## src/rtl/pe_seq.sv

```systemverilog
// pe_seq: sequential processing element with four neighbour operands, three local registers, a memory word and a restoring divider
module pe_seq #(
    parameter int DATA_W = 8,
    parameter int CTRL_W = 12
) (
    input  logic              clk,
    input  logic              rst,
    input  logic [CTRL_W-1:0] ctrl,
    input  logic              ctrl_valid,
    output logic              ctrl_ready,
    input  logic [DATA_W-1:0] E,
    input  logic [DATA_W-1:0] S,
    input  logic [DATA_W-1:0] W,
    input  logic [DATA_W-1:0] N,
    output logic [DATA_W-1:0] OutputE,
    output logic [DATA_W-1:0] OutputS,
    output logic [DATA_W-1:0] OutputW,
    output logic [DATA_W-1:0] OutputN,
    output logic [DATA_W-1:0] Data_memory,
    output logic              done,
    output logic              div_err
);
    localparam int CNT_W = $clog2(DATA_W) + 1;
    typedef enum logic [1:0] {IDLE, EXEC, DIV, WB} state_t;
    state_t state, state_nx;
    logic [7:0][DATA_W-1:0] dst_q;
    logic [7:0][DATA_W-1:0] src;
    logic [2:0] op, dst;
    logic [DATA_W-1:0] a, b, rem, rem_nx, alu, wr_val;
    logic [DATA_W:0] rem_sh, diff;
    logic [CNT_W-1:0] cnt;
    logic wr_en, wr_err, ge;
    assign src = {dst_q[7:4], N, W, S, E};
    assign {Data_memory, OutputN, OutputW, OutputS, OutputE} = {dst_q[7], dst_q[3], dst_q[2], dst_q[1], dst_q[0]};
    assign ctrl_ready = state == IDLE;
    assign alu = op == 3'd0 ? a + b : op == 3'd1 ? a - b : op == 3'd2 ? a * b :
                 op == 3'd4 ? a & b : op == 3'd5 ? a | b : op == 3'd6 ? a ^ b : a;
    assign rem_sh = {rem, a[DATA_W-1]};
    assign diff = rem_sh - {1'b0, b};
    assign ge = ~diff[DATA_W];
    assign rem_nx = ge ? diff[DATA_W-1:0] : rem_sh[DATA_W-1:0];
    // state register
    always_ff @(posedge clk)
        state <= rst ? IDLE : state_nx;
    // next state and write strobe; a zero divisor forces an all-ones result
    always_comb begin
        state_nx = state;
        wr_en = 1'b0;
        wr_err = 1'b0;
        wr_val = alu;
        case (state)
            IDLE: if (ctrl_valid) state_nx = ctrl[2:0] == 3'd3 ? DIV : EXEC;
            EXEC: begin
                state_nx = IDLE;
                wr_en = 1'b1;
            end
            DIV: if (cnt == CNT_W'(DATA_W - 1)) state_nx = WB;
            WB: begin
                state_nx = IDLE;
                wr_en = 1'b1;
                wr_err = b == '0;
                wr_val = b == '0 ? '1 : a;
            end
            default: state_nx = IDLE;
        endcase
    end
    // snapshot instruction and operands on accept; during DIV shift the quotient into a
    always_ff @(posedge clk) begin
        if (state == IDLE && ctrl_valid) begin
            op <= ctrl[2:0];
            dst <= ctrl[11:9];
            a <= src[ctrl[8:6]];
            b <= src[ctrl[5:3]];
            rem <= '0;
            cnt <= '0;
        end else if (state == DIV) begin
            a <= {a[DATA_W-2:0], ge};
            rem <= rem_nx;
            cnt <= cnt + 1'b1;
        end
    end
    // destination file: exactly one entry written per instruction
    always_ff @(posedge clk) begin
        if (rst) dst_q <= '0;
        else if (wr_en) dst_q[dst] <= wr_val;
    end
    // completion pulses follow the write edge
    always_ff @(posedge clk) begin
        done <= ~rst & wr_en;
        div_err <= ~rst & wr_en & wr_err;
    end
endmodule
```

## config.mk

```make
export PLATFORM = ihp-sg13g2
export DESIGN_NAME = pe_seq
export DESIGN_NICKNAME = d
export VERILOG_FILES = /design/src/rtl/pe_seq.sv
export SDC_FILE = /design/constraint.sdc
export NUM_CORES = 1
export LEC_CHECK = 0
export BUFFER_PORTS_ARGS = -buffer_cell sg13g2_buf_2
export CAP_MARGIN = 20
export CORE_MARGIN = 17
export CORE_UTILIZATION = 35
export DETAILED_ROUTE_END_ITERATION = 7
export GPL_ROUTABILITY_DRIVEN = 0
export PLACE_DENSITY = 0.6
export SLEW_MARGIN = 15
export SYNTH_ARGS = -nofsm -noshare
export SYNTH_HDL_FRONTEND = slang
export SYNTH_SLANG_ARGS = --single-unit
```

## constraint.sdc

```tcl
create_clock -name clk -period 2.65 [get_ports clk]
set_input_delay 0.265 -clock clk [delete_from_list [all_inputs] [get_ports clk]]
set_output_delay 0.265 -clock clk [all_outputs]
set_load 0.02 [all_outputs]
```

* Word-level counts from Yosys, hierarchy flattened
Index checks and enable logic that the tools add are counted.
** Word-level totals
- Flip-flop bits (word level) :: 102
- Bits in latches :: 0
- Memory bits (writable) :: 0
- Bits in read-only memories :: 0
- Input bits :: 47
- Output and inout bits :: 43
- Logic and storage cells :: 77
- Memories :: 0
** Operators by class
- Add/sub/neg operators :: 4
- Multipliers :: 1
- Div/mod/pow operators :: 0
- $lt $le $gt $ge :: 4
- Equal/unequal tests :: 12
- Shift operators :: 0
- Mux-type cells :: 24
- Bitwise logic cells :: 7
- Reduce and logical (&&, ||, !) cells :: 8
** Operators by type and width (number)
- 8-bit 2-to-1 mux :: 14
- 64-bit bitwise mux :: 1
- 8-bit binary-select mux with 3-bit select :: 2
- 8-bit demux with 3-bit select :: 1
- 3-bit by 4-bit < comparator with 1-bit output (second input constant) :: 3
- 3-bit equality test (second input constant) :: 3
- 9-bit by 8-bit subtractor with 9-bit output :: 1
- 8-bit adder :: 1
- 8-bit bitwise AND :: 1
- 8-bit logical NOT :: 1
- 8-bit by 8-bit multiplier with 8-bit output :: 1
- 8-bit bitwise OR :: 1
- 8-bit subtractor :: 1
- 8-bit bitwise XOR :: 1
- 3-bit by 2-bit equality test with 1-bit output (second input constant) :: 2
- 2-bit 2-to-1 mux :: 3
- 2-bit case mux with 3 select lines :: 1
- 4-bit by 1-bit adder with 4-bit output (second input constant) :: 1
- 2-bit equality test (second input constant) :: 2
- 4-bit by 3-bit equality test with 1-bit output (second input constant) :: 1
- 2-bit != test (second input constant) :: 2
- 3-bit by 1-bit equality test with 1-bit output (second input constant) :: 1
- 3-bit by 1-bit >= comparator with 1-bit output (second input constant) :: 1
- 3-bit logical NOT :: 1
- 9 further kinds :: 13

* Depth between registers and ports, before layout
Gate-level depths: netlist of run 1.
- Word-level depth :: 9
- Gate-level depth with buffers :: 15
- Gate-level depth less buffers :: 11

* Worst setup path before layout of run 1
No wires, ideal clock.
- Path type :: reg-to-reg
- Start point :: reg b[2]
- End point :: reg dst_q (netlist bit OutputN[7])
- Setup time :: 120 ps
- Arrival :: 1769 ps
- Data required time :: 2530 ps
- Setup slack :: 761 ps
- Stages on the path, launching flop included :: 13
- Buffers on the path :: 1
- Clock period less this slack :: 1889 ps
- Cell sequence :: dfrbpq_1 > buf_16 > nand2_2 > o21ai_1 > xor2_1 > nand3b_1 > and3_1 > o21ai_1 > nand3_1 > a21oi_2 > xnor2_1 > nand3_1 > nand3_1
** On the way
- Longest elaborated chain between the ends :: 6
- Elaborated cells on any way between the ends :: 10
- Classes of those cells :: add/sub: 2; mul: 1; mux: 6; reduce/logical: 1
** RTL lines
- start: declaration :: line 29 : logic [DATA_W-1:0] a, b, rem, rem_nx, alu, wr_val;
- start signal: assignment :: line 73 : b <= src[ctrl[5:3]];
- 8-bit by 8-bit multiplier with 8-bit output :: line 36 : assign alu = op == 3'd0 ? a + b : op == 3'd1 ? a - b : op == 3'd2 ? a * b :
- 8-bit 2-to-1 mux (3 in series) :: line 36
- 8-bit 2-to-1 mux * :: line 51 : case (state)
- 64-bit bitwise mux * :: line 85 : else if (wr_en) dst_q[dst] <= wr_val;
- end signal: indexed assignment :: line 85
- end: declaration :: line 26 : logic [7:0][DATA_W-1:0] dst_q;
Every way passes the cells marked *; elsewhere a longest branch is shown, timed or not.
A chain may end at the register's enable or synchronous reset.

* Worst setup path in the final report of run 1
- Start point :: reg b[1]
- End point :: reg dst_q[52] (netlist name)
The elaborated chain is that of the path after synthesis.

==> summary.md, run 1 <==
| Metric | Value |
|---|---|
| Pin slew with the least headroom to its limit | `about 0.41 ns` |
| Vias per Instance | `between 6 and 7` |
| Vias post-DR | `roughly 7400` |
| Number of distinct library cell variants in the gate-level netlist after synthesis | `35` |
| Number of CTS-inserted buffers | `17` |
| Initial antenna violation count | `0` |
| Worst Setup End Kind | `flop` |
| Count of boundary I/O pins | `90` |
| Final cycle utilization of the critical path | `between 80% and 90%` |
| Gates resized, CTS repair | `0` |
| Fraction of the yosys area taken by sequential cells | `between 30% and 40%` |
| Initial standard-cell utilization of the core | `between 30% and 40%` |
| Final Routed Wirelength | `roughly 33000 um` |
| Leading cell types by total area after synthesis | `sg13g2_dfrbpq_1 34%, sg13g2_mux4_1 8.3%, sg13g2_nand2_1 8.0%` |
| Leakage power total | `1590 nW` |
| Post-route minimum period | `2.37 ns` |
| Cell with the most instances on the worst path | `sg13g2_buf_1` |
| Die Footprint | `57200 sq um` |
| Number of max-fanout violations in the final report | `1` |
| Number of endpoints failing setup at the final stage | `0` |
| Share of final-layout standard cells stronger than drive strength 1 | `~10%` |
| Layout Cells excl Fill | `between 1000 and 1500` |
| Number of DRC markers after the initial detailed-route iteration | `484` |
| Die extent in y | `approximately 240 um` |
| Worst path max stage delay | `0.33 ns` |
| Critical path start-end classification | `flop to flop` |
| Class of the worst hold path | `input port to flop` |
| Cells along the critical path | `buf_1 > buf_1 > nor2b_1 > o21ai_1 > and4_1 > a21oi_1 > nand2_1 > and3_1 > o21ai_1 > a21oi_1 > nand2b_1 > a221oi_1 > buf_1 > mux2_1` |
| Maximum clock frequency | `0.421 GHz` |
| CP Launch Type | `flop` |
| Aggregate negative setup slack | `0 ns` |
| Max IR drop VDD | `6.48 mV` |
| Post-layout util | `between 40% and 50%` |
| Top library cells by usage in the layout, fill and taps aside | `162 x sg13g2_nand2_1, 102 x sg13g2_dfrbpq_1, 102 x sg13g2_tiehi` |
| Tot GR Track Use | `under 10%` |
| Max-slew violations | `0` |
| Horizontal extent of the die | `roughly 240 um` |
| Deepest clock path buffer count | `2` |
| TritonCTS clock tree | `done` |
| Metal3 wire length | `14600 um` |
| Maximum number of pins on one net before global-route repair | `17` |
| GRT Residual Overflow | `0` |
| Number of endpoints with negative hold slack in the final report | `0` |
| Post-route worst hold slack | `0.123 ns` |
| Number of placed instances, taps included | `1164` |
| Gate count of the mapped netlist | `just over 1000` |
| Library cell occupying the most area in the post-synthesis netlist | `sg13g2_dfrbpq_1` |
| Clock insertion delay at the later pin of the skew report | `0.31 ns` |
| DRC errors left | `0` |
| Placeable core region | `~41000 sq um` |
| Data required time of the critical path | `between 2 and 3 ns` |
| Count of buffering cells on the critical path with inverters included | `3` |
| Drt first pass iters | `4` |
| Detailed-routed wire length on Metal4 | `834 um` |
| Violated checks | `fanout limit` |
| Area occupied by registers | `5000 sq um` |
| Half-perimeter wire length of the detailed placement result | `between 20000 and 30000 um` |
| Detailed-route wire length per cell | `between 20 and 30 um` |
| Metal2 Routed Length | `17700 um` |
| Clock slew at reported path FFs | `0.03 ns` |
| Area share of the largest cell type after synthesis | `roughly a third` |
| Synthesis-to-finish area growth | `12.7%` |
| Total of flip-flops plus latches after synthesis | `slightly above 100` |
| Post-route total power | `approximately 4.8 mW` |
| Number of warnings printed during yosys synthesis | `1` |
| Crit-path slowest cell | `sg13g2_buf_1` |
| Root buffer cell | `sg13g2_buf_8` |
| Layout Nets | `between 1000 and 1500` |
| Worst path arrival time | `around 2.6 ns` |
| Max-capacitance violation count | `0` |
| Top metal layer carrying routed signals | `Metal5` |
| Run status | `complete, but fails checks` |
| Inserted tap cell count | `0` |
| Number of sinks handled by clock tree synthesis | `approximately 100` |
| Most common cell after layout, fill and taps aside | `sg13g2_nand2_1` |
| Area taken by multi-input logic gates | `8490 sq um` |
| Setup repair after global routing missed its margin | `false` |
| Biggest fanout along the worst timing path | `8` |
| Via count of the first global-routing pass | `between 7000 and 8000` |
| Worst slew margin relative to its limit | `between 80% and 90%` |
| ANT nets after route | `0` |
| Flop2flop setup slack | `0.28 ns` |
| Wire length of the first global-routing pass | `just over 50000 um` |
| Number of H-tree levels | `4` |
| Post-synthesis instance area | `approximately 15000 sq um` |
| Synthesized area per cell | `approximately 14 sq um` |
| Total power density per cell area | `just under 300 nW/um^2` |
| Clock skew | `roughly 0.015 ns` |
| Kind of cell with the highest combined delay on the critical path | `buffers and inverters` |
| IO Port Bufs | `slightly below 90` |
| Placement row count | `53` |
| Filler cells | `2592` |
| Antenna fix cells | `0` |
[sequential cells by signal, summed over array words and instances (netlist names)]
register	flops
Data_memory	8
OutputE	8
OutputN	8
OutputS	8
OutputW	8
a	8
b	8
cnt	4
div_err	1
done	1
dst	3
dst_q	24
op	3
rem	8
state	2
[power by group]
| group | switching [mW] | internal [mW] |
|---|---|---|
| Clock | 0.465 | 0.916 |
| Combinational | 0.718 | 0.453 |
| Sequential | 0.0683 | 2.18 |
| Total | 1.25 | 3.55 |
[cell usage after synthesis]
cell	instances
sg13g2_nand3_1	39
sg13g2_a22oi_1	28
sg13g2_buf_1	120
sg13g2_xnor2_1	48
sg13g2_nand2_1	162
sg13g2_o21ai_1	77
sg13g2_a221oi_1	12
sg13g2_mux4_1	32
sg13g2_nand4_1	10
sg13g2_and2_1	13
sg13g2_or3_1	4
sg13g2_nor2b_1	53
sg13g2_dfrbpq_1	102
sg13g2_a21oi_2	2
sg13g2_and3_1	3
sg13g2_mux2_1	38
sg13g2_nand2b_1	21
sg13g2_nor4_1	7
sg13g2_a21o_1	7
sg13g2_nand2_2	2
sg13g2_buf_16	1
sg13g2_and4_1	5
sg13g2_nor3_1	14
sg13g2_buf_8	5
sg13g2_buf_4	2
sg13g2_or2_1	8
sg13g2_nor2_1	63
sg13g2_nor3_2	1
sg13g2_inv_1	23
sg13g2_nand3b_1	13
sg13g2_buf_2	4
sg13g2_tiehi	1
sg13g2_a21oi_1	88
sg13g2_nor4_2	1
sg13g2_xor2_1	17
[cells by family after synthesis]
family	share of synthesized area, %
AOI/OAI and AO/OA	14.2
xor gates and xnor gates	6.41
buffers and inverters	8.32
other	0.0493
muxes	13.0
and+or+nand+nor	24.1
DFF	33.9
[layout make-up]
| type | instances | share of cell area (%) |
|---|---|---|
| multi-input cells | 768 | 51.2 |
| inverters | 23 | 0.755 |
| clock buffers | 17 | 4.52 |
| clock inverters | 10 | 0.328 |
| repair buffers | 173 | 8.61 |
| tie cells | 102 | 4.46 |
| flip-flops and latches | 102 | 30.1 |
[what timing repair did]
action,CTS,global route
setup buffers,0,4
setup endpoints to repair,0,4
hold buffers,0,0
[final timing paths]
kind              cells after the start         to     from
setup / recovery                     14  dst_q[52]     b[1]
setup reg to reg                     14  dst_q[52]     b[1]
hold / removal                        3      op[2]  ctrl[2]
hold reg to reg                       2     rem[6]   rem[6]
[stage by stage]
stage          area [sq um]  setup slack, ns
6_report              16600            0.276
2_1_floorplan         15500            0.761
3_5_place_dp          15800            0.234
5_1_grt               16600           0.0449
4_1_cts               16600            0.236
3_3_place_gp          15800            0.321
[routing by layer]
layer   vias to the layer above  GRT usage [%]
Metal1                     3824              -
Metal2                     3397           19.2
Metal3                      140           12.0
Metal4                        2          0.122
Metal5                        -              0
[worst min-delay path: stages]
cell and delay, ns:
sg13g2_buf_2 0.06, sg13g2_nand2_1 0.04, sg13g2_o21ai_1 0.04
Note: power is estimated with default switching activity, not from simulation.
==> run 2: changes to the inputs <==
- PLACE_DENSITY: 0.6 -> 0.62
- clock period: 2.65 -> 1.9 ns (I/O delays scaled with it)
==> summary.md, run 2 (same netlist as run 1, synthesis figures left out) <==
| Metric | Value |
|---|---|
| End of the worst hold path | `op[0]` |
| Number of CTS-inserted buffers | `17 (unchanged)` |
| Data required time of the critical path | `2.07 ns (-0.76 ns)` |
| Die extent in y | `239 um (unchanged)` |
| Count of boundary I/O pins | `90 (unchanged)` |
| Number of endpoints failing setup at the final stage | `33 (+33)` |
| Layout Nets | `1402 (+14%)` |
| IO Port Bufs | `89 (unchanged)` |
| Instance count along the most critical hold path | `3 (unchanged)` |
| Share of final-layout standard cells stronger than drive strength 1 | `16.2% (+6.3 points)` |
| Placeable core region | `41000 sq um (unchanged)` |
| Max-slew violations | `0 (unchanged)` |
| Placement row count | `53 (unchanged)` |
| Max IR drop VDD | `11.5 mV (+78%)` |
| Number of sinks handled by clock tree synthesis | `102 (unchanged)` |
| Maximum number of pins on one net before global-route repair | `17 (unchanged)` |
| Via count of the first global-routing pass | `8029 (+7.0%)` |
| Deepest clock path buffer count | `2 (unchanged)` |
| Aggregate negative setup slack | `-3.64 ns (-3.64 ns)` |
| Clock slew at reported path FFs | `0.03 ns (about the same)` |
| Maximum clock frequency | `0.484 GHz (+15%)` |
| Pin slew with the least headroom to its limit | `0.428 ns (+0.0128 ns)` |
| Post-placement worst setup slack | `-0.298 ns (-0.532 ns)` |
| Horizontal extent of the die | `239 um (unchanged)` |
| Worst r2r src | `a[0]` |
| Die Footprint | `57200 sq um (unchanged)` |
| Violated checks | `fanout limit, setup timing` |
| Final cycle utilization of the critical path | `109% (+19 points)` |
| Worst slew margin relative to its limit | `82.9% (-0.51 points)` |
| Worst path arrival time | `2.24 ns (-0.32 ns)` |
| Drt first pass iters | `4 (unchanged)` |
| Leakage power total | `1500 nW (-5.8%)` |
| Number of max-fanout violations in the final report | `1 (unchanged)` |
| Detailed-route wire length per cell | `25.8 um (-6.9%)` |
| Run status | `complete, but fails checks` |
| Clock skew | `0.00748 ns (-0.00708 ns)` |
| Clock insertion delay at the later pin of the skew report | `0.30 ns (about the same)` |
| Flop2flop setup slack | `-0.17 ns (-0.44 ns)` |
| Most common cell after layout, fill and taps aside | `sg13g2_buf_1` |
| DRC errors left | `0 (unchanged)` |
| Largest register FFs | `24 (unchanged)` |
| Critical path start-end classification | `flop to flop` |
| Wire length of the first global-routing pass | `53900 um (+6.4%)` |
| Initial standard-cell utilization of the core | `35.9% (unchanged)` |
| Setup repair after global routing missed its margin | `true` |
| Inserted tap cell count | `0 (unchanged)` |
| Top library cells by usage in the layout, fill and taps aside | `189 x sg13g2_buf_1, 142 x sg13g2_nand2_1, 128 x sg13g2_buf_2` |
| GRT Residual Overflow | `0 (unchanged)` |
| Final Routed Wirelength | `35200 um (+6.2%)` |
| Hold-fix buffers at CTS | `0 (unchanged)` |
| Biggest fanout along the worst timing path | `8 (unchanged)` |
| Total power density per cell area | `391 nW/um^2 (+35%)` |
| CP Launch Type | `flop` |
| Depth of the most critical reg-to-reg path | `16 (+2)` |
| Initial antenna violation count | `0 (unchanged)` |
| Class of the worst hold path | `input port to flop` |
| Half-perimeter wire length of the detailed placement result | `27700 um (+4.7%)` |
| Root buffer cell | `sg13g2_buf_8` |
| Number of DRC markers after the initial detailed-route iteration | `468 (-3.3%)` |
| Number of endpoints with negative hold slack in the final report | `0 (unchanged)` |
| Max-capacitance violation count | `0 (unchanged)` |
| Vias post-DR | `7983 (+8.4%)` |
| Tot GR Track Use | `8.00% (+0.37 points)` |
| Synthesis-to-finish area growth | `25.2%` |
| Worst Setup End Kind | `flop` |
| Post-route total power | `7.22 mW (+50%)` |
| Most flop-heavy register | `dst_q` |
| Beginning of the worst hold path | `ctrl[0]` |
| ANT nets after route | `0 (unchanged)` |
| Number of H-tree levels | `4 (unchanged)` |
| Post-route minimum period | `2.07 ns (-0.309 ns)` |
| Capture instance of the worst register-to-register path | `dst_q[39]` |
| TritonCTS clock tree | `done` |
| Final setup slack of the worst path | `-0.165 ns (-0.441 ns)` |
| Vias per Instance | `5.86 (-4.9%)` |
| Antenna fix cells | `0 (unchanged)` |
==> run 2: critical path, cell delays in order (launching register included) <==
cell and delay [ns]:
sg13g2_dfrbpq_2 0.22, sg13g2_buf_1 0.08, sg13g2_a22oi_1 0.08, sg13g2_o21ai_1 0.11
sg13g2_buf_1 0.09, sg13g2_buf_1 0.07, sg13g2_o21ai_1 0.14, sg13g2_nand2_2 0.10
sg13g2_buf_2 0.10, sg13g2_nor4_1 0.17, sg13g2_nor3_1 0.08, sg13g2_nand3b_1 0.09
sg13g2_xnor2_1 0.13, sg13g2_xnor2_1 0.21, sg13g2_buf_8 0.14, sg13g2_nand3_1 0.08
sg13g2_nand3_1 0.06
==> run 2: per-layer routing <==
metal   routed length, um  up-vias  global-route usage, %
Metal3              15100      183                   12.3
Metal5                  2        -                      0
Metal4               1180        2                  0.160
Metal1                  -     4180                      -
Metal2              18900     3618                   20.4
==> run 2: timing repair <==
item | 4_1_cts | 5_1_grt
setup buffers | 27 | 13
endpoints found under the hold margin | 0 | 0
pin swaps | 36 | 37
endpoints found under the setup margin | 56 | 56
gates resized for setup | 41 | 37
cloned | 0 | 0
==> run 2: report_power, final <==
| group | internal (mW) | total (mW) | switching (mW) |
|---|---|---|---|
| Sequential | 3.04 | 3.12 | 0.0742 |
| Combinational | 0.980 | 2.13 | 1.15 |
| Clock | 1.28 | 1.97 | 0.693 |
==> run 2: stage by stage <==
stage          instances  hold WS (ns)  utilization [%]  instance area, sq um
5_1_grt             1363        0.0192             45.0                 18400
2_1_floorplan       1127         0.266                -                 15500
6_report            1363        0.0602             45.0                 18400
3_3_place_gp        1297         0.281             41.3                 16900
4_1_cts             1351        0.0291             44.3                 18100
3_5_place_dp        1297         0.290             41.3                 16900
==> run 2: cell type report <==
cell class,instances,area (sq um)
Clock buffer,17,749
Inverter,23,125
Sequential cell,102,5020
Tie cell,102,740
Fill cell,2537,22500
Clock inverter,10,54.4
Multi-Input combinational cell,768,8640
Timing Repair Buffer,341,3110
==> run 2: worst max path at each step <==
stage / end / cells after the start / startpoint
2_1_floorplan: OutputN[7] / 12 / b[2]
5_1_grt: Data_memory[6] / 16 / a[2]
3_5_place_dp: dst_q[39] / 14 / b[2]
6_report: dst_q[39] / 16 / a[0]
3_3_place_gp: dst_q[39] / 14 / a[2]
4_1_cts: dst_q[39] / 14 / b[3]
